Note: the PDK is modified. The flow below ran on IHP SG13G2 with a modified .lib file, in which the cells' delays, pin capacitances and power were randomly rescaled. The results are therefore not those of the original IHP SG13G2. The other PDK files (.lef, .gds, wire RC) are unchanged.

<file path="config.mk">
export PLATFORM = ihp-sg13g2
export DESIGN_NAME = maj_chain_sequencer
export DESIGN_NICKNAME = d
export VERILOG_FILES = /design/src/rtl/maj_chain_sequencer.sv
export SDC_FILE = /design/constraint.sdc
export NUM_CORES = 1
export LEC_CHECK = 0
export BUFFER_PORTS_ARGS = -buffer_cell sg13g2_buf_2
export CAP_MARGIN = 20
export CORE_ASPECT_RATIO = 0.9
export CORE_MARGIN = 25
export CORE_UTILIZATION = 52
export CTS_CLUSTER_DIAMETER = 100
export DETAILED_ROUTE_END_ITERATION = 8
export GPL_TIMING_DRIVEN = 0
export LIB_FILES = /design/modified/sg13g2_stdcell_typ_1p20V_25C.lib
export PLACE_DENSITY_LB_ADDON = 0.12
export REMOVE_ABC_BUFFERS = 1
export SLEW_MARGIN = 20
export SYNTH_ARGS = -nofsm -noshare
export SYNTH_HDL_FRONTEND = slang
export SYNTH_SLANG_ARGS = --single-unit
</file>
<file path="constraint.sdc">
create_clock -name clk -period 1.45 [get_ports clk]
set_clock_uncertainty 0.05 [all_clocks]
set_input_delay 0.145 -clock clk [delete_from_list [all_inputs] [get_ports clk]]
set_output_delay 0.145 -clock clk [all_outputs]
set_load 0.02 [all_outputs]
</file>
<file path="src/rtl/maj_chain_sequencer.sv">
// Time-multiplexed majority-chain classifier: one shared MAJ3 unit walks a
// small writable program of majority nodes, one node per clock, and returns
// the last node's value as the class bit.
module maj_chain_sequencer #(
  parameter int unsigned NUM_NODES = 5,
  parameter int unsigned OP_W      = 5
) (
  input  logic                clk,
  input  logic                rst_n,
  input  logic                in_valid,
  output logic                in_ready,
  input  logic [6:0]          x,
  output logic                out_valid,
  input  logic                out_ready,
  output logic                out,
  input  logic                cfg_we,
  input  logic [2:0]          cfg_addr,
  input  logic [3*OP_W-1:0]   cfg_data,
  output logic                cfg_busy
);

  localparam int unsigned CFG_W     = 3 * OP_W;
  localparam int unsigned IDX_W     = 3;
  localparam int unsigned MAX_NODES = 8;
  localparam int unsigned SEL_W     = OP_W - 1;
  localparam logic [IDX_W-1:0] LAST_IDX = IDX_W'(NUM_NODES - 1);

  typedef enum logic [1:0] {
    S_IDLE,
    S_EVAL,
    S_DONE
  } state_t;

  state_t                 r_state;
  state_t                 w_state_nx;
  logic                   w_accept;
  logic                   r_in_ready;
  logic                   r_out_valid;
  logic                   r_busy;
  logic                   r_out;
  logic [6:0]             r_x;
  logic [IDX_W-1:0]       r_idx;
  logic [MAX_NODES-1:0]   r_node;
  logic [CFG_W-1:0]       r_prog [NUM_NODES];
  logic [CFG_W-1:0]       w_cur;
  logic [2:0]             w_val;
  logic                   w_maj;

  // Power-on / reset contents of each program slot.
  function automatic logic [CFG_W-1:0] dflt_prog(input int unsigned k);
    case (k)
      0:       return {OP_W'(3),  OP_W'(2), OP_W'(1)};
      1:       return {OP_W'(8),  OP_W'(4), OP_W'(2)};
      2:       return {OP_W'(9),  OP_W'(6), OP_W'(1)};
      3:       return {OP_W'(10), OP_W'(5), OP_W'(4)};
      4:       return {OP_W'(11), OP_W'(8), OP_W'(0)};
      default: return {OP_W'(7),  OP_W'(7), OP_W'(7)};
    endcase
  endfunction

  assign in_ready  = r_in_ready;
  assign out_valid = r_out_valid;
  assign cfg_busy  = r_busy;
  assign out       = r_out;

  // Next-state logic for the IDLE -> EVAL -> DONE sequence.
  always_comb begin
    w_state_nx = r_state;
    w_accept   = 1'b0;
    case (r_state)
      S_IDLE: begin
        if (in_valid) begin
          w_accept   = 1'b1;
          w_state_nx = S_EVAL;
        end
      end
      S_EVAL: begin
        if (r_idx == LAST_IDX) w_state_nx = S_DONE;
      end
      S_DONE: begin
        if (out_ready) w_state_nx = S_IDLE;
      end
      default: w_state_nx = S_IDLE;
    endcase
  end

  // State register plus handshake/status flags registered from the next state.
  always_ff @(posedge clk) begin
    if (!rst_n) begin
      r_state     <= S_IDLE;
      r_in_ready  <= 1'b1;
      r_out_valid <= 1'b0;
      r_busy      <= 1'b0;
    end else begin
      r_state     <= w_state_nx;
      r_in_ready  <= (w_state_nx == S_IDLE);
      r_out_valid <= (w_state_nx == S_DONE);
      r_busy      <= (w_state_nx != S_IDLE);
    end
  end

  // Operand fetch and the shared MAJ3; nodes at or beyond idx read as 0.
  always_comb begin
    w_cur = r_prog[r_idx];
    w_val = '0;
    for (int j = 0; j < 3; j++) begin : g_opnd
      logic [OP_W-1:0]  w_op;
      logic [SEL_W-1:0] w_sel;
      logic             w_bit;
      w_op  = w_cur[j*OP_W +: OP_W];
      w_sel = w_op[SEL_W-1:0];
      w_bit = 1'b0;
      if (w_sel < SEL_W'(7)) begin
        w_bit = r_x[w_sel[2:0]];
      end else if (w_sel[SEL_W-1] && (w_sel[2:0] < r_idx)) begin
        w_bit = r_node[w_sel[2:0]];
      end
      w_val[j] = w_bit ^ w_op[OP_W-1];
    end
    w_maj = (w_val[0] & w_val[1]) | (w_val[0] & w_val[2]) | (w_val[1] & w_val[2]);
  end

  // Program store, sample capture, node evaluation and result register.
  always_ff @(posedge clk) begin
    if (!rst_n) begin
      r_x    <= '0;
      r_idx  <= '0;
      r_node <= '0;
      r_out  <= 1'b0;
      for (int k = 0; k < NUM_NODES; k++) r_prog[k] <= dflt_prog(k);
    end else begin
      if ((r_state == S_IDLE) && cfg_we && (4'(cfg_addr) < 4'(NUM_NODES))) begin
        r_prog[cfg_addr] <= cfg_data;
      end
      if (w_accept) begin
        r_x    <= x;
        r_idx  <= '0;
        r_node <= '0;
      end else if (r_state == S_EVAL) begin
        r_node[r_idx] <= w_maj;
        if (r_idx == LAST_IDX) begin
          r_out <= w_maj;
          r_idx <= '0;
        end else begin
          r_idx <= r_idx + IDX_W'(1);
        end
      end
    end
  end

endmodule

</file>
<file path="ihp-sg13g2_excerpts/config.mk">
# Some lines of ihp-sg13g2/config.mk
# The design's config.mk overrides what is set with ?=.
export DONT_USE_CELLS += \
sg13g2_lgcp_1 \
sg13g2_sighold \
sg13g2_slgcp_1 \
sg13g2_dfrbp_2
export MIN_ROUTING_LAYER    ?= Metal2
export MAX_ROUTING_LAYER    ?= Metal5
</file>
<file path="ihp-sg13g2_excerpts/tech.lef">
# Some lines of ihp-sg13g2/lef/sg13g2_tech.lef
LAYER Metal2
  TYPE ROUTING ;
  DIRECTION VERTICAL ;
  PITCH 0.48 ;
  WIDTH 0.20 ;
END Metal2
LAYER Metal3
  TYPE ROUTING ;
  DIRECTION HORIZONTAL ;
  PITCH 0.42 ;
  WIDTH 0.20 ;
END Metal3
LAYER Metal4
  TYPE ROUTING ;
  DIRECTION VERTICAL ;
  PITCH 0.48 ;
  WIDTH 0.20 ;
END Metal4
LAYER Metal5
  TYPE ROUTING ;
  DIRECTION HORIZONTAL ;
  PITCH 0.42 ;
  WIDTH 0.20 ;
END Metal5
# Some lines of ihp-sg13g2/lef/sg13g2_stdcell.lef
SITE CoreSite
  CLASS CORE ;
  SIZE 0.48 BY 3.78 ;
END CoreSite
</file>
<file path="ihp-sg13g2_excerpts/setRC.tcl">
# Some lines of ihp-sg13g2/setRC.tcl
# kohm/um and pF/um, for estimates until the routed wires are extracted.
set_layer_rc -layer Metal2 -resistance 2.53519E-03 -capacitance 1.69121E-04
set_layer_rc -layer Metal3 -resistance 1.54329E-03 -capacitance 1.82832E-04
set_layer_rc -layer Metal4 -resistance 6.31424E-04 -capacitance 1.66454E-04
set_layer_rc -layer Metal5 -resistance 6.84051E-04 -capacitance 8.57431E-05
set_wire_rc -signal -resistance 2.07259E-03 -capacitance 1.73072E-04
set_wire_rc -clock -resistance 2.48603E-03 -capacitance 1.44812E-04
</file>
<file path="ihp-sg13g2_excerpts/modified/cells.lib">
/* modified .lib: these are not the original PDK's values */
/* An excerpt, not the whole library; the values are the modified ones that the flow read. It holds,
   for a selection of cell families, the type with the most total area after synthesis of the first
   run. It also covers part of the worst setup path after synthesis of the first run. Some of that
   path's arcs have their delay table, with only the index points near the path's slews and loads.
   Of an arc's conditions, only those that set its delay on the path are kept. The other tables are
   samples, cut to their first index points. Everything else is left out. */
/* /design/modified/sg13g2_stdcell_typ_1p20V_25C.lib (modified) */
library (sg13g2_stdcell_typ_1p20V_25C) {
  delay_model : table_lookup;
  capacitive_load_unit (1,pf);
  leakage_power_unit : "1pW";
  time_unit : "1ns";
  voltage_unit : "1V";
  nom_voltage : 1.2;
  power_lut_template (POWER_7x7ds1) {
    variable_1 : input_transition_time;
    variable_2 : total_output_net_capacitance;
  }
  lu_table_template (TIMING_DELAY_7x7ds1) {
    variable_1 : input_net_transition;
    variable_2 : total_output_net_capacitance;
  }
  power_lut_template (passive_POWER_7x1ds1) {
    variable_1 : input_transition_time;
  }
  cell (sg13g2_a21oi_1) {
    area : 9.072;
    cell_leakage_power : 143.096;
    pin (Y) {
      direction : "output";
      function : "!((A1*A2)+B1)";
      max_capacitance : 0.3;
    }
    pin (A1) {
      direction : "input";
      capacitance : 0.00367698;
      rise_capacitance : 0.00364282;
      fall_capacitance : 0.00371114;
    }
    pin (A2) {
      direction : "input";
      capacitance : 0.00372038;
      rise_capacitance : 0.0037769;
      fall_capacitance : 0.00366386;
    }
    pin (B1) {
      direction : "input";
      capacitance : 0.00351151;
      rise_capacitance : 0.00359754;
      fall_capacitance : 0.0034255;
    }
  }
  cell (sg13g2_a22oi_1) {
    area : 10.8486;
    pin (Y) {
      direction : "output";
      function : "!((A1*A2)+(B1*B2))";
      max_capacitance : 0.3;
      timing () {
        related_pin : "B1";
        timing_sense : negative_unate;
        timing_type : combinational;
        when : "(A1 * !A2)";
        cell_rise (TIMING_DELAY_7x7ds1) {
          index_1 ("0.0186, 0.0966");
          index_2 ("0.001, 0.0234, 0.039");
          values ( \
            "0.04675, 0.155214, 0.229179", \
            "0.0718268, 0.184686, 0.25888" \
          );
        }
      }
    }
    pin (A1) {
      direction : "input";
      capacitance : 0.0037864;
      rise_capacitance : 0.0037583;
      fall_capacitance : 0.00381451;
    }
    pin (A2) {
      direction : "input";
      capacitance : 0.00377674;
      rise_capacitance : 0.00383941;
      fall_capacitance : 0.00371408;
    }
    pin (B1) {
      direction : "input";
      capacitance : 0.0037062;
      rise_capacitance : 0.00387356;
      fall_capacitance : 0.00353885;
    }
    pin (B2) {
      direction : "input";
      capacitance : 0.00367878;
      rise_capacitance : 0.00375612;
      fall_capacitance : 0.00360144;
    }
  }
  cell (sg13g2_and2_1) {
    area : 9.072;
    cell_leakage_power : 165.132;
    pin (X) {
      direction : "output";
      function : "(A*B)";
      max_capacitance : 0.3;
      timing () {
        related_pin : "A";
        timing_sense : positive_unate;
        timing_type : combinational;
        cell_rise (TIMING_DELAY_7x7ds1) {
          index_1 ("0.0186, 0.0966, 0.174");
          index_2 ("0.001, 0.0234, 0.039");
          values ( \
            "0.0331487, 0.067541, 0.0893925", \
            "0.0492436, 0.0841225, 0.105936", \
            "0.0598055, 0.0950975, 0.117024" \
          );
        }
      }
    }
    pin (A) {
      direction : "input";
      capacitance : 0.00213575;
      rise_capacitance : 0.00213727;
      fall_capacitance : 0.00213422;
    }
    pin (B) {
      direction : "input";
      capacitance : 0.00213034;
      rise_capacitance : 0.00217518;
      fall_capacitance : 0.0020855;
    }
  }
  cell (sg13g2_buf_1) {
    area : 7.2576;
    cell_leakage_power : 91.5631;
    pin (X) {
      direction : "output";
      function : "A";
      max_capacitance : 0.3;
    }
    pin (A) {
      direction : "input";
      capacitance : 0.00248973;
      rise_capacitance : 0.002522;
      fall_capacitance : 0.00245746;
    }
  }
  cell (sg13g2_buf_4) {
    area : 14.5152;
    pin (X) {
      direction : "output";
      function : "A";
      max_capacitance : 1.2;
      timing () {
        related_pin : "A";
        timing_sense : positive_unate;
        timing_type : combinational;
        cell_fall (TIMING_DELAY_7x7ds1) {
          index_1 ("0.0186, 0.0966");
          index_2 ("0.001, 0.0936");
          values ( \
            "0.057449, 0.116514", \
            "0.0918575, 0.151851" \
          );
        }
      }
    }
    pin (A) {
      direction : "input";
      capacitance : 0.00407237;
      rise_capacitance : 0.00424512;
      fall_capacitance : 0.00389962;
    }
  }
  cell (sg13g2_dfrbpq_1) {
    area : 48.9888;
    cell_leakage_power : 602.409;
    pin (Q) {
      direction : "output";
      function : "IQ";
      max_capacitance : 0.3;
      timing () {
        related_pin : "CLK";
        timing_sense : non_unate;
        timing_type : rising_edge;
        cell_rise (TIMING_DELAY_7x7ds1) {
          index_1 ("0.0186, 0.0966");
          index_2 ("0.001, 0.0234");
          values ( \
            "0.12505, 0.177245", \
            "0.155106, 0.207762" \
          );
        }
      }
    }
    pin (CLK) {
      direction : "input";
      capacitance : 0.0025758;
      rise_capacitance : 0.0027615;
      fall_capacitance : 0.00235916;
      internal_power () {
        rise_power (passive_POWER_7x1ds1) {
          index_1 ("0.0186, 0.0966, 0.174");
          values ( \
            "0.00994212, 0.00959445, 0.00961821" \
          );
        }
      }
    }
    pin (D) {
      direction : "input";
      capacitance : 0.00132025;
      rise_capacitance : 0.00131086;
      fall_capacitance : 0.00132964;
    }
    pin (RESET_B) {
      direction : "input";
      capacitance : 0.00473059;
      rise_capacitance : 0.00473983;
      fall_capacitance : 0.00472289;
    }
    ff (IQ,IQN) {
      clear : "RESET_B'";
      clocked_on : "CLK";
      next_state : "D";
    }
  }
  cell (sg13g2_inv_1) {
    area : 5.4432;
    cell_leakage_power : 63.0032;
    pin (Y) {
      direction : "output";
      function : "!(A)";
      max_capacitance : 0.3;
      timing () {
        related_pin : "A";
        timing_sense : negative_unate;
        timing_type : combinational;
        cell_rise (TIMING_DELAY_7x7ds1) {
          index_1 ("0.0186, 0.0966");
          index_2 ("0.001, 0.0234, 0.039");
          values ( \
            "0.0158348, 0.0653706, 0.0986655", \
            "0.0306717, 0.0980818, 0.132703" \
          );
        }
      }
    }
    pin (A) {
      direction : "input";
      capacitance : 0.00346961;
      rise_capacitance : 0.00353223;
      fall_capacitance : 0.00340701;
    }
  }
  cell (sg13g2_mux2_1) {
    area : 18.144;
    cell_leakage_power : 234.022;
    pin (X) {
      direction : "output";
      function : "(!S*A0)+(S*A1)";
      max_capacitance : 0.3;
    }
    pin (A0) {
      direction : "input";
      capacitance : 0.00272494;
      rise_capacitance : 0.00276655;
      fall_capacitance : 0.00268332;
    }
    pin (A1) {
      direction : "input";
      capacitance : 0.00282692;
      rise_capacitance : 0.00286836;
      fall_capacitance : 0.00278547;
    }
    pin (S) {
      direction : "input";
      capacitance : 0.0049493;
      rise_capacitance : 0.00499466;
      fall_capacitance : 0.00490395;
    }
  }
  cell (sg13g2_mux4_1) {
    area : 38.1024;
    pin (X) {
      direction : "output";
      function : "(A0*(!S0*!S1))+(A1*(S0*!S1))+(A2*(!S0*S1))+(A3*(S0*S1))";
      max_capacitance : 0.3;
      timing () {
        related_pin : "S0";
        timing_sense : negative_unate;
        timing_type : combinational;
        when : "(A2 * !A3 * S1)";
        cell_fall (TIMING_DELAY_7x7ds1) {
          index_1 ("0.0186, 0.0966");
          index_2 ("0.001, 0.0234, 0.039");
          values ( \
            "0.103263, 0.146163, 0.167483", \
            "0.124247, 0.167072, 0.188449" \
          );
        }
      }
    }
    pin (A0) {
      direction : "input";
      capacitance : 0.00272675;
      rise_capacitance : 0.00276936;
      fall_capacitance : 0.00268414;
    }
    pin (A1) {
      direction : "input";
      capacitance : 0.00270455;
      rise_capacitance : 0.00274454;
      fall_capacitance : 0.00266456;
    }
    pin (A2) {
      direction : "input";
      capacitance : 0.00272543;
      rise_capacitance : 0.00276634;
      fall_capacitance : 0.00268451;
    }
    pin (A3) {
      direction : "input";
      capacitance : 0.00278595;
      rise_capacitance : 0.00282572;
      fall_capacitance : 0.00274618;
    }
    pin (S0) {
      direction : "input";
      capacitance : 0.0080838;
      rise_capacitance : 0.00963405;
      fall_capacitance : 0.00653356;
    }
    pin (S1) {
      direction : "input";
      capacitance : 0.00491769;
      rise_capacitance : 0.00497183;
      fall_capacitance : 0.00486354;
    }
  }
  cell (sg13g2_nand2_1) {
    area : 7.2576;
    cell_leakage_power : 53.6221;
    pin (Y) {
      direction : "output";
      function : "!(A*B)";
      max_capacitance : 0.3;
      timing () {
        related_pin : "A";
        timing_sense : negative_unate;
        timing_type : combinational;
        cell_rise (TIMING_DELAY_7x7ds1) {
          index_1 ("0.0186, 0.0966, 0.174");
          index_2 ("0.001, 0.0234, 0.039");
          values ( \
            "0.0145395, 0.0555906, 0.0832614", \
            "0.0279716, 0.0828883, 0.111546", \
            "0.0346748, 0.104517, 0.136598" \
          );
        }
      }
      internal_power () {
        related_pin : "B";
        rise_power (POWER_7x7ds1) {
          index_1 ("0.0186, 0.0966, 0.174");
          index_2 ("0.001, 0.0234, 0.039");
          values ( \
            "0.00243605, 0.0026203, 0.00258948", \
            "0.00224554, 0.0024503, 0.00245679", \
            "0.00239083, 0.00237329, 0.00241963" \
          );
        }
      }
    }
    pin (A) {
      direction : "input";
      capacitance : 0.00349198;
      rise_capacitance : 0.00354244;
      fall_capacitance : 0.00344151;
    }
    pin (B) {
      direction : "input";
      capacitance : 0.00360353;
      rise_capacitance : 0.0037462;
      fall_capacitance : 0.00346084;
    }
  }
  cell (sg13g2_nor2_1) {
    area : 7.2576;
    cell_leakage_power : 69.6557;
    pin (Y) {
      direction : "output";
      function : "!(A+B)";
      max_capacitance : 0.3;
      timing () {
        related_pin : "A";
        timing_sense : negative_unate;
        timing_type : combinational;
        cell_rise (TIMING_DELAY_7x7ds1) {
          index_1 ("0.0186, 0.0966, 0.174");
          index_2 ("0.001, 0.0234");
          values ( \
            "0.0322999, 0.133146", \
            "0.0505202, 0.157111", \
            "0.0604204, 0.178021" \
          );
        }
      }
    }
    pin (A) {
      direction : "input";
      capacitance : 0.00301027;
      rise_capacitance : 0.00298206;
      fall_capacitance : 0.00303849;
    }
    pin (B) {
      direction : "input";
      capacitance : 0.00288987;
      rise_capacitance : 0.00296284;
      fall_capacitance : 0.00281689;
    }
  }
  cell (sg13g2_o21ai_1) {
    area : 9.072;
    cell_leakage_power : 160.833;
    pin (Y) {
      direction : "output";
      function : "!((A1+A2)*B1)";
      max_capacitance : 0.3;
      timing () {
        related_pin : "A2";
        timing_sense : negative_unate;
        timing_type : combinational;
        cell_fall (TIMING_DELAY_7x7ds1) {
          index_1 ("0.0186, 0.0966");
          index_2 ("0.001, 0.0234");
          values ( \
            "0.0373563, 0.126989", \
            "0.0594373, 0.160304" \
          );
        }
      }
      internal_power () {
        related_pin : "B1";
        rise_power (POWER_7x7ds1) {
          index_1 ("0.0186, 0.0966");
          index_2 ("0.001, 0.0234");
          values ( \
            "0.0014327, 0.00186716", \
            "0.00130295, 0.00166749" \
          );
        }
      }
    }
    pin (A1) {
      direction : "input";
      capacitance : 0.00384357;
      rise_capacitance : 0.00394917;
      fall_capacitance : 0.00373797;
    }
    pin (A2) {
      direction : "input";
      capacitance : 0.00380828;
      rise_capacitance : 0.0040214;
      fall_capacitance : 0.00359517;
    }
    pin (B1) {
      direction : "input";
      capacitance : 0.00365898;
      rise_capacitance : 0.00376157;
      fall_capacitance : 0.00355639;
    }
  }
  cell (sg13g2_or2_1) {
    area : 9.072;
    cell_leakage_power : 143.619;
    pin (X) {
      direction : "output";
      function : "(A+B)";
      max_capacitance : 0.3;
      timing () {
        related_pin : "A";
        timing_sense : positive_unate;
        timing_type : combinational;
        cell_rise (TIMING_DELAY_7x7ds1) {
          index_1 ("0.0186, 0.0966, 0.174");
          index_2 ("0.001, 0.0234");
          values ( \
            "0.0315654, 0.068511", \
            "0.052377, 0.0896157", \
            "0.0657983, 0.103524" \
          );
        }
      }
    }
    pin (A) {
      direction : "input";
      capacitance : 0.00222187;
      rise_capacitance : 0.00221337;
      fall_capacitance : 0.00223037;
    }
    pin (B) {
      direction : "input";
      capacitance : 0.00206741;
      rise_capacitance : 0.00211406;
      fall_capacitance : 0.00202074;
    }
  }
  cell (sg13g2_tiehi) {
    area : 7.2576;
    cell_leakage_power : 41.2269;
    pin (L_HI) {
      direction : "output";
      function : "1";
    }
  }
  cell (sg13g2_xnor2_1) {
    area : 14.5152;
    cell_leakage_power : 146.075;
    pin (Y) {
      direction : "output";
      function : "!(A^B)";
      max_capacitance : 0.3;
      timing () {
        related_pin : "B";
        timing_sense : non_unate;
        timing_type : combinational;
        cell_rise (TIMING_DELAY_7x7ds1) {
          index_1 ("0.0186, 0.0966, 0.174");
          index_2 ("0.0234, 0.039");
          values ( \
            "0.0991155, 0.148628", \
            "0.118923, 0.168595", \
            "0.137773, 0.187978" \
          );
        }
      }
    }
    pin (A) {
      direction : "input";
      capacitance : 0.00624019;
      rise_capacitance : 0.00627703;
      fall_capacitance : 0.00620335;
    }
    pin (B) {
      direction : "input";
      capacitance : 0.00564802;
      rise_capacitance : 0.00567167;
      fall_capacitance : 0.00562438;
    }
  }
}
</file>
(results with the modified .lib)
# Cells and area after synthesis of the first run, for the excerpt's cell types
[synth_cells_by_type]
columns = ["cell", "count", "area_um2"]
rows = [
  ["dfrbpq_1", 100, 4898.9],
  ["nand2_1", 114, 827.4],
  ["o21ai_1", 71, 644.1],
  ["mux2_1", 26, 471.7],
  ["a21oi_1", 50, 453.6],
  ["mux4_1", 11, 419.1],
  ["buf_1", 37, 268.5],
  ["inv_1", 39, 212.3],
  ["a22oi_1", 18, 195.3],
  ["nor2_1", 26, 188.7],
  ["and2_1", 11, 99.8],
  ["buf_4", 5, 72.6],
  ["xnor2_1", 4, 58.1],
  ["or2_1", 3, 27.2],
  ["tiehi", 1, 7.3],
  ["other types (18)", 108, 1259.2],
  ["total", 624, 10103.7],
]

# Slew, load and delay along the worst setup path after synthesis of the first run
# Ideal clock, no wire load.
[synth_launch]
path_kind = "reg-to-reg"
launch_clock_arrival_ns = 0.0000
[synth_path_arcs]
columns = ["cell", "arc", "edges", "in_slew_ns", "load_cap_pF", "cell_delay_ns", "t_out_ns"]
rows = [
  ["dfrbpq_1", "CLK -> Q", "rise -> rise", 0.0000, 0.0191, 0.1599, 0.1599],
  ["buf_16", "A -> X", "rise -> rise", 0.0692, 0.0647, 0.0857, 0.2456],
  ["mux4_1", "S0 -> X", "rise -> fall", 0.0295, 0.0035, 0.1110, 0.3566],
  ["a22oi_1", "B1 -> Y", "fall -> rise", 0.0213, 0.0042, 0.0634, 0.4200],
  ["buf_4", "A -> X", "rise -> rise", 0.0624, 0.0416, 0.1175, 0.5375],
  ["o21ai_1", "A2 -> Y", "rise -> fall", 0.0542, 0.0034, 0.0575, 0.5950],
  ["a21o_1", "A2 -> X", "fall -> fall", 0.0408, 0.0036, 0.0958, 0.6908],
  ["a221oi_1", "B1 -> Y", "fall -> rise", 0.0243, 0.0038, 0.1001, 0.7909],
  ["a22oi_1", "B2 -> Y", "rise -> fall", 0.0967, 0.0056, 0.0678, 0.8588],
  ["xnor2_1", "B -> Y", "fall -> rise", 0.0589, 0.0294, 0.1286, 0.9873],
  ["o21ai_1", "A1 -> Y", "rise -> fall", 0.1480, 0.0039, 0.0938, 1.0812],
  ["buf_4", "A -> X", "fall -> fall", 0.0543, 0.0289, 0.0911, 1.1723],
  ["a221oi_1", "B2 -> Y", "fall -> rise", 0.0347, 0.0013, 0.0952, 1.2675],
]
[synth_path_end]
t_arrival_ns = 1.2675
required_ns = 1.2940
slack_ns = 0.0265

(results with the modified .lib)
==> results of run 1 <==
==> how the worst max path moves through the flow <==
stage / endpoint / cells after the start / slack [ns] / start
after floorplan: r_node[6] / 9 / -0.48 / flop
after global placement: r_node[4] / 9 / -1.01 / flop
after detailed placement: r_node[1] / 12 / -0.99 / flop
after CTS: r_node[1] / 13 / -0.12 / flop
after global routing: r_node[5] / 13 / -0.26 / flop
final: r_node[2] / 14 / -0.20 / flop
==> metrics by stage <==
stage               power [W]  utilization, %  hold WS (ns)  setup slack, ns
global route          0.00642            67.4        0.0191           -0.261
global placement      0.00382            56.2         0.171            -1.01
floorplan             0.00370               -         0.162           -0.477
detailed placement    0.00385            58.5         0.174           -0.989
finish                0.00623            67.4        0.0447           -0.198
CTS                   0.00625            67.1        0.0238           -0.124
==> worst max-delay path, cell delays in order, from the launching register on <==
cell and delay (ns):
dfrbpq_2 0.17, buf_4 0.10, buf_8 0.09, nor2b_2 0.09
buf_2 0.11, buf_2 0.11, a22oi_1 0.08, a21oi_2 0.10
nand2_1 0.05, nor4_1 0.10, a221oi_1 0.10, xnor2_1 0.07
o21ai_1 0.08, buf_4 0.11, a221oi_1 0.12
==> power by group <==
part	internal (W)	switching, W
combinational	0.000235	0.000289
sequential	0.00336	0.0000295
clock	0.00145	0.000871
total	0.00504	0.00119
==> placed cells by master (no fill, tap or decap), drive strengths merged <==
| cell | netlist | routed |
|---|---|---|
| tiehi | 1 | 100 |
| dlygate4sd3 | 0 | 22 |
| a21oi | 50 | 50 |
| mux2 | 26 | 26 |
| a221oi | 16 | 16 |
| mux4 | 11 | 11 |
| inv | 40 | 40 |
| nand4 | 1 | 1 |
| and4 | 1 | 1 |
| xnor2 | 4 | 4 |
| nor4 | 1 | 1 |
| buf | 51 | 146 |
| nor3 | 19 | 19 |
| and3 | 7 | 7 |
| nand2b | 4 | 4 |
| nand3b | 1 | 1 |
| nand3 | 30 | 30 |
| nor2 | 27 | 27 |
| and2 | 11 | 11 |
| o21ai | 71 | 71 |
| dfrbpq | 100 | 100 |
| nor2b | 10 | 10 |
| a21o | 6 | 6 |
| a22oi | 18 | 18 |
| or2 | 3 | 3 |
| nand2 | 115 | 115 |
==> kinds of logic (layout without fill, tap and decap cells) <==
| kind of cell | Yosys count | count (layout) | synth area share [%] |
|---|---|---|---|
| multiplexers | 37 | 37 | 8.82 |
| AND/OR/NAND/NOR | 230 | 230 | 18.7 |
| AO/OA/AOI/OAI | 161 | 161 | 15.8 |
| XOR/XNOR | 4 | 4 | 0.575 |
| flip-flops | 100 | 100 | 48.5 |
| buffers and inverters | 91 | 208 | 7.54 |
| other | 1 | 100 | 0.0718 |
==> sequential cells by signal, indices dropped and copies added (netlist names), named ones only <==
register  count
in_ready      1
r_prog       75
r_node        7
out           1
r_idx         3
cfg_busy      1
r_state       2
r_x           7
==> repair_timing <==
action | CTS | global route
hold buffers | 22 | 0
pin swaps | 18 | 11
resized for setup | 47 | 0
setup buffers | 23 | 6
endpoints found under the setup margin | 63 | 9
hold endpoints to repair | 78 | 0
==> metal layers <==
layer	vias to the layer above	track usage, %
Metal5	-	0
Metal4	7	0.736
Metal3	189	13.3
Metal2	2321	20.5
Metal1	2566	-
==> area by class of cell <==
| cell class | instances | area [sq um] |
|---|---|---|
| Inverter | 40 | 223 |
| Timing Repair Buffer | 139 | 1530 |
| Clock buffer | 29 | 858 |
| Fill cell | 905 | 6130 |
| Tie cell | 100 | 726 |
| Multi-Input combinational cell | 432 | 4450 |
| Sequential cell | 100 | 4900 |
==> impl_results.md, run 1 <==
* Post-route design area at 0.0127 sq mm
* Root Driver: buf_8
* Worst-Margin Slew at 0.237 ns
* Failing checks: max-fanout violations, negative setup slack
* CP Max Fanout at 8
* Core ar. at 0.0188 sq mm
* Synth Register Bits at 100
* DR pass1 iterations at 6
* Area share of the largest cell type after synthesis at 48.5%
* Startpoint class of the critical path: flop
* Post-DP Area at 0.0110 sq mm
* Highest routed metal layer: Metal5
* Hold path startpoint: out_ready
* Vias in the first global route at 5146
* Largest area contributor in the netlist: dfrbpq_1
* Layout area overhead at 25.5%
* Length of routed Metal3 wiring at 9.92 mm
* Share of cells above drive strength 1 at 13.0%
* Routability cong. at 0.504
* Detailed-route DRC error count at 0
* Tap Count at 0
* Syn avg cell area at 16.2 sq um
* IO Pins at 34
* Slew Limit Fails at 0
* Fin. Hold Viols at 0
* Final Critical Period at 1.65 ns
* Syn Inst Count at 624
* Status: finished, violations left
* Wire length of the first global-routing pass at 35.0 mm
* Via count at 5083
* Antenna cells at 0
* Power per cell area at 491 mW/mm^2
* CTS Buf Count at 17
* Most frequent cell after synthesis: nand2_1
* Mapped cell area at 0.0101 sq mm
* Die height at 182 microns
* Metal4 Wirelength at 1.11 mm
* R2R Setup Slk at -0.20 ns
* Min-Delay Endpoint: r_state[1]
* Avg Vias per Cell at 6.05
* R2R cell count at 14
* CP required at 1.58 ns
* Global route total overflow at 0
* WL final at 22.2 mm
* Final period util at 114%
* Nets@finish at 860
* Die area at 0.0359 sq mm
* Ys flop type: dfrbpq_1
* Number of core rows at 34
* Routed Antenna Nets at 0
* H-tree levels at 4
* Initial detailed-routing violation count at 447
* CTS clk-pin slew, worst paths at 0.03 ns
* GRT Util Overall at 8.42%
* Worst Hold Class: primary input to flop
* Initial Util at 53.7%
* Leak at 376 nW
* Initial antenna violation count at 0
* # clock sinks at 100
* Post-synthesis sequential area ratio at 48.5%
* Largest net degree at the start of global routing at 17
* Drt wl/cell at 26.4 microns
* RSZ-0062 raised after global routing: true
* Die extent in x at 197 microns
* Post-synth top cells: nand2_1 (114), dfrbpq_1 (100), o21ai_1 (71)
* Yosys Warn Count at 3
* Area contributors post-synth: dfrbpq_1 (48%), nand2_1 (8.2%), o21ai_1 (6.4%)
* Max_slew headroom at 90.5%
* WP data arrival at 1.78 ns
* Max Cap Violations at 0
* Final worst slack at -0.198 ns
* Clock Tree Buf Depth at 2
* Finished Layout Cells at 840
* Post-synthesis cell type count at 33
* Setup violations, final at 8
* Metal2 Wirelength at 11.2 mm
* F_max at 607 MHz
* PortBufs at 33
* Crit path kind: flop to flop
* Hold path depth at 4
* Clock Latency Late Sink at 0.29 ns
* Max-fanout violation count at 1
* Setup TNS at -1.45 ns
* Max IR drop VDD at 21700 uV
* Placed Cells incl. Taps at 763
* RR Endpoint: r_node[2]
* Crit path capture type: flop
* CTS tree: built
* Dpl hpwl at 16.6 mm
Note: power is estimated with default switching activity, not from simulation.
==> inputs of run 2 (changes only) <==
==> constraint.sdc (replaced) <==
create_clock -name clk -period 1.45 [get_ports clk]
set_clock_uncertainty 0.05 [all_clocks]
set_input_delay 0.2175 -clock clk [delete_from_list [all_inputs] [get_ports clk]]
set_output_delay 0.2175 -clock clk [all_outputs]
set_load 0.02 [all_outputs]
(results with the modified .lib)
==> impl_results.md, run 2 (synthesized netlist as in run 1, its figures left out) <==
* Setup TNS at -1.35 ns (+0.0958 ns)
* Layout area overhead at 23.7%
* Commonest non-fill, non-tap cell in the layout: nand2_1
* WP data arrival at 1.76 ns (-0.02 ns)
* Max IR drop VDD at 21500 uV (-1.2%)
* Hold path startpoint: cfg_data[8]
* Combinational fraction of design power at 8.2% (-0.2 points)
* Area taken by flip-flops and latches at 0.00490 sq mm (unchanged)
* CTS tree: built
* Clock share of power at 37.3% (about the same)
* Die extent in x at 197 microns (unchanged)
* Wire length of the first global-routing pass at 34.5 mm (-1.3%)
* Biggest regs: r_prog: 75 flops, r_node: 7 flops, r_x: 7 flops
* Initial antenna violation count at 0 (unchanged)
* Power per cell area at 498 mW/mm^2 (+1.3%)
* Crit path kind: flop to flop
* Status: finished, violations left
* IO Pins at 34 (unchanged)
* F_max at 612 MHz (+0.80%)
* Commonest non-fill, non-tap cells in the layout: nand2_1 (114), tiehi (100), dfrbpq_1 (97)
* Sw frac at 19.2% (+0.071 points)
* Routability cong. at 0.504 (unchanged)
* Slew Limit Fails at 0 (unchanged)
* Number of fillers in the final layout at 919 (+1.5%)
* Share of cells above drive strength 1 at 14.0% (+1.0 points)
* Root Driver: buf_8
* Nets@finish at 848 (-1.4%)
* Max_slew headroom at 91.9% (+1.4 points)
* Biggest register: r_prog
* Leak at 381 nW (+1.4%)
* CP required at 1.57 ns (about the same)
* Seq pwr share at 54.5% (about the same)
* Max-fanout violation count at 1 (unchanged)
* Avg Vias per Cell at 6.01 (-0.63%)
* Core ar. at 0.0188 sq mm (unchanged)
* Crit path capture type: flop
* Setup violations, final at 8 (unchanged)
* Final period util at 113% (-0.90 points)
* Number of core rows at 34 (unchanged)
* Final Critical Period at 1.64 ns (-0.0131 ns)
* Post-DP Area at 0.0110 sq mm (unchanged)
* Internal power at 0.00503 W (-0.29%)
* Initial Util at 53.7% (unchanged)
* Critical Path End: r_node[5]
* Switching pwr at 0.00119 W (+0.17%)
* Antenna cells at 0 (unchanged)
* Worst Hold Class: primary input to flop
* Tap Count at 0 (unchanged)
* Detailed-route DRC error count at 0 (unchanged)
* Clock Tree Buf Depth at 2 (unchanged)
* Die height at 182 microns (unchanged)
* Startpoint class of the critical path: flop
* Max reg flops at 75 (unchanged)
* Post-route design area at 0.0125 sq mm (-1.5%)
* Max Cap Violations at 0 (unchanged)
* Dpl hpwl at 16.6 mm (unchanged)
* CTS clk-pin slew, worst paths at 0.03 ns (about the same)
* Routed Antenna Nets at 0 (unchanged)
* R2R Setup Slk at -0.19 ns (about the same)
* PortBufs at 33 (unchanged)
* RR Endpoint: r_node[5]
* DR pass1 iterations at 4 (-2)
* Vias in the first global route at 5053 (-1.8%)
* Final worst slack at -0.185 ns (+0.0131 ns)
* # clock sinks at 100 (unchanged)
* RSZ-0062 raised after global routing: true
* Global route total overflow at 0 (unchanged)
* R2R cell count at 13 (-1)
* Drt wl/cell at 26.8 microns (+1.3%)
* Fin. Hold Viols at 0 (unchanged)
* CTS Buf Count at 17 (unchanged)
* Via count at 4979 (-2.0%)
* Worst-Margin Slew at 0.202 ns (-0.0353 ns)
* Failing checks: max-fanout violations, negative setup slack
* H-tree levels at 4 (unchanged)
* CP Max Fanout at 8 (unchanged)
* Die area at 0.0359 sq mm (unchanged)
* GRT Util Overall at 8.34% (-0.081 points)
* Clock Latency Late Sink at 0.29 ns (about the same)
* Largest net degree at the start of global routing at 17 (unchanged)
* Area of the multi-input gates at 0.00446 sq mm (+0.24%)
* WL final at 22.2 mm (-0.11%)
* Initial detailed-routing violation count at 431 (-3.6%)
* Final Util at 66.4% (-0.98 points)
[run 2: routing by layer]
layer | up-vias | GRT usage, % | wire [microns]
Metal5 | - | 0 | 0
Metal3 | 159 | 13.3 | 9920
Metal4 | 0 | 0.687 | 1050
Metal1 | 2541 | - | -
Metal2 | 2279 | 20.1 | 11200
[run 2: final cells by class]
type | count | share of cell area (%)
Inverter | 40 | 1.79
Tie cell | 100 | 5.81
Timing Repair Buffer | 127 | 10.6
Sequential cell | 100 | 39.2
Multi-Input combinational cell | 432 | 35.7
Clock buffer | 29 | 6.87
[run 2: stage by stage]
stage / setup slack, ns / total power (W) / cells / hold slack (ns)
after floorplan: -0.477 / 0.00370 / 672 / 0.162
after detailed placement: -0.989 / 0.00385 / 763 / 0.174
after global routing: -0.268 / 0.00641 / 828 / 0.00179
after global placement: -1.01 / 0.00382 / 705 / 0.171
after CTS: -0.124 / 0.00622 / 812 / 0.00427
final: -0.185 / 0.00622 / 828 / 0.0373
[run 2: repair_timing]
| action | CTS | global route |
|---|---|---|
| endpoints found under the setup margin | 75 | 31 |
| setup buffers | 23 | 7 |
| endpoints found under the hold margin | 0 | 9 |
| gates resized for setup | 47 | 7 |
| hold buffers | 0 | 9 |
| pin swaps | 18 | 11 |
[run 2: worst min-delay path by stage]
stage	to	slack [ns]	depth (start not counted)
final	r_prog[0][8]	0.04	3
after global routing	r_prog[4][6]	0.002	3
after CTS	r_prog[1][10]	0.004	3
after detailed placement	r_prog[3][6]	0.17	2
after global placement	r_prog[3][12]	0.17	2
after floorplan	r_prog[3][12]	0.16	2
[run 2: power groups by stage]
| stage | Clock, W | Combinational, W | Sequential (W) |
|---|---|---|---|
| 6_report | 0.00232 | 0.000510 | 0.00339 |
| 5_1_grt | 0.00247 | 0.000550 | 0.00339 |
| 4_1_cts | 0.00236 | 0.000474 | 0.00339 |
| 3_5_place_dp | 0 | 0.000435 | 0.00342 |
| 3_3_place_gp | 0 | 0.000384 | 0.00343 |
| 2_1_floorplan | 0 | 0.000274 | 0.00342 |
[run 2: worst max-delay path: stages, from the launching register on]
cell and delay, ns:
dfrbpq_2 0.18, buf_4 0.12, buf_8 0.09, nor2b_2 0.05
buf_2 0.09, a221oi_1 0.15, or2_2 0.09, mux4_1 0.13
a221oi_1 0.14, a221oi_1 0.07, xnor2_1 0.07, o21ai_1 0.08
buf_4 0.11, a221oi_1 0.12
==> inputs of run 3 (changes only) <==
--- a/config.mk
+++ b/config.mk
@@ -10,5 +10,6 @@
 export CORE_ASPECT_RATIO = 0.9
 export CORE_MARGIN = 25
-export CORE_UTILIZATION = 52
+export CORE_UTILIZATION = 54
+export CTS_BUF_LIST = sg13g2_buf_8
 export CTS_CLUSTER_DIAMETER = 100
 export DETAILED_ROUTE_END_ITERATION = 8
--- a/constraint.sdc
+++ b/constraint.sdc
@@ -3,3 +3,3 @@
 set_input_delay 0.2175 -clock clk [delete_from_list [all_inputs] [get_ports clk]]
 set_output_delay 0.2175 -clock clk [all_outputs]
-set_load 0.02 [all_outputs]
+set_load 0.005 [all_outputs]
(results with the modified .lib)
==> impl_results.md, run 3 (synthesized netlist as in run 1, its figures left out) <==
* Status: finished, violations left
* Failing checks: max-fanout violations, negative setup slack
* Max_slew headroom at 90.8% (-1.2 points)
* Global route total overflow at 0 (unchanged)
* Vias in the first global route at 4915 (-2.7%)
* Routability cong. at 0.474 (-5.9%)
* Post-DP Area at 0.0110 sq mm (+0.26%)
* WP buf/inv at 5 (+1)
* Seq pwr share at 63.9% (+9.4 points)
* Power per cell area at 444 mW/mm^2 (-11%)
* RSZ-0062 raised after global routing: true
* Max Cap Violations at 0 (unchanged)
* Initial detailed-routing violation count at 412 (-4.4%)
* Initial Util at 56.4% (+2.7 points)
* DR pass1 iterations at 5 (+1)
* Metal4 Wirelength at 874 microns (-17%)
* CP Depth at 13 (unchanged)
* Initial antenna violation count at 0 (unchanged)
* Post-route design area at 0.0119 sq mm (-4.5%)
* Number of core rows at 33 (-2.9%)
* GRT Util Overall at 8.40% (+0.058 points)
* Biggest regs: r_prog: 75 flops, r_node: 7 flops, r_x: 7 flops
* Die extent in x at 194 microns (-1.4%)
* Metal2 Wirelength at 10.9 mm (-2.7%)
* Largest net degree at the start of global routing at 17 (unchanged)
* Layout area overhead at 18.2%
* Max-fanout violation count at 1 (unchanged)
* Nets@finish at 840 (-0.94%)
* CTS Buf Count at 17 (unchanged)
* CP max stage delay at 0.17 ns (about the same)
* Setup violations, final at 8 (unchanged)
* H-tree levels at 4 (unchanged)
* Clock Latency Late Sink at 0.21 ns (-0.08 ns)
* Sw frac at 19.2% (about the same)
* Clock Tree Buf Depth at 2 (unchanged)
* Setup TNS at -1.26 ns (+0.0891 ns)
* Max reg flops at 75 (unchanged)
* Clock share of power at 27.0% (-10 points)
* Switching pwr at 0.00102 W (-15%)
* Slew Limit Fails at 0 (unchanged)
* Final worst slack at -0.175 ns (+0.0104 ns)
* CP delay by family, top: buffers and inverters
* CP required at 1.51 ns (-0.06 ns)
* RR Endpoint: r_node[1]
* Crit path capture type: flop
* Detailed-route DRC error count at 0 (unchanged)
* Slowest cell on crit path: dfrbpq_2
* Worst-Margin Slew at 0.232 ns (+0.0299 ns)
* Routed Antenna Nets at 0 (unchanged)
* Dpl hpwl at 16.6 mm (-0.19%)
* Startpoint class of the critical path: flop
* Die height at 180 microns (-1.4%)
* Final Util at 66.7% (+0.27 points)
* Critical Path End: r_node[1]
* Total Power at 0.00530 W (-15%)
* # clock sinks at 100 (unchanged)
* WP data arrival at 1.68 ns (-0.08 ns)
* Combinational fraction of design power at 9.1% (+0.9 points)
* WL final at 21.5 mm (-3.3%)
* Antenna cells at 0 (unchanged)
* Tap Count at 0 (unchanged)
* Final period util at 112% (-0.72 points)
* Commonest non-fill, non-tap cells in the layout: nand2_1 (114), tiehi (100), dfrbpq_1 (97)
* R2R cell count at 13 (unchanged)
* Hold-fix buffers, CTS at 0 (unchanged)
* IO Pins at 34 (unchanged)
* F_max at 615 MHz (+0.64%)
* CTS clk-pin slew, worst paths at 0.03 ns (about the same)
* Max IR drop VDD at 9970 uV (-54%)
* Wire length of the first global-routing pass at 33.1 mm (-3.9%)
* R2R Setup Slk at -0.17 ns (about the same)
* Drt wl/cell at 26.2 microns (-2.4%)
* Root Driver: buf_8
* Internal power at 0.00429 W (-15%)
* CTS tree: built
* Fin. Hold Viols at 0 (unchanged)
* Core ar. at 0.0179 sq mm (-4.9%)
* Final Critical Period at 1.62 ns (-0.0104 ns)
* Avg Vias per Cell at 6.04 (+0.45%)
* Crit path cell chain: buf_8, buf_16, mux4_1, a22oi_1, buf_4, buf_1, mux4_1, mux2_1, a22oi_1, xnor2_1, o21ai_1, buf_4, a221oi_1
* CP Max Fanout at 8 (unchanged)
* Length of routed Metal3 wiring at 9.67 mm (-2.6%)
* Die area at 0.0349 sq mm (-2.7%)
* Crit path kind: flop to flop
* Leak at 352 nW (-7.8%)
* PortBufs at 33 (unchanged)
* Biggest register: r_prog
* Worst Hold Class: primary input to flop
* Commonest non-fill, non-tap cell in the layout: nand2_1
* Via count at 4953 (-0.52%)
* Share of cells above drive strength 1 at 11.6% (-2.4 points)
==> run 3: changes by cell type in the layout (fill, tap and decap cells not counted) <==
cell	delta
dlygate4sd3_1	-9
buf_8	+12
buf_1	+6
buf_2	-18
a21oi_1	+3
a21oi_2	-3
buf_4	+4
buf_16	-15
inv_1	+12
or2_2	-1
or2_1	+1
==> run 3: repair_timing <==
action                     4_1_cts  5_1_grt
pin swaps                       17       14
setup buffers                   26        2
gates resized for setup         48        7
setup endpoints to repair       71       26
==> run 3: worst min-delay path by stage <==
stage	startpoint	to	slack, ns	depth (start not counted)
6_report	cfg_data[10]	r_prog[1][10]	0.09	3
5_1_grt	cfg_data[10]	r_prog[1][10]	0.07	3
3_3_place_gp	r_prog[3][6]	r_prog[3][6]	0.17	2
3_5_place_dp	r_prog[3][14]	r_prog[3][14]	0.18	2
2_1_floorplan	r_prog[3][12]	r_prog[3][12]	0.16	2
4_1_cts	x[0]	r_x[0]	0.08	3
==> run 3: cell type report <==
class | instances | area (sq um)
inverter | 40 | 223
tie | 100 | 726
multi-input combinational | 432 | 4440
sequential | 100 | 4900
fill | 904 | 5960
timing repair buffer | 119 | 1180
clock inverter | 12 | 65.3
clock buffer | 17 | 401
==> run 3: layer usage <==
metal | track usage (%) | share of wire (%)
Metal2 | 20.4 | 51
Metal4 | 0.233 | 4.1
Metal5 | 0 | 0.033
Metal3 | 13.7 | 45
==> run 3: power by group through the flow <==
stage	Sequential [W]	Clock [W]	Combinational [W]
6_report	0.00339	0.00143	0.000484
5_1_grt	0.00339	0.00157	0.000525
4_1_cts	0.00339	0.00146	0.000464
3_5_place_dp	0.00342	0	0.000428
3_3_place_gp	0.00344	0	0.000380
2_1_floorplan	0.00342	0	0.000274
==> run 3: worst min-delay path: stages <==
cell and delay, ns:
buf_2 0.06, nand2_1 0.02, o21ai_1 0.04
==> run 3: through the flow <==
stage               std cells  worst slack [ns]  hold slack [ns]
floorplan                 672            -0.477            0.162
detailed placement        767            -0.941            0.177
CTS                       819            -0.132           0.0819
global placement          705             -1.04            0.171
finish                    820            -0.175           0.0922
global route              820            -0.282           0.0687
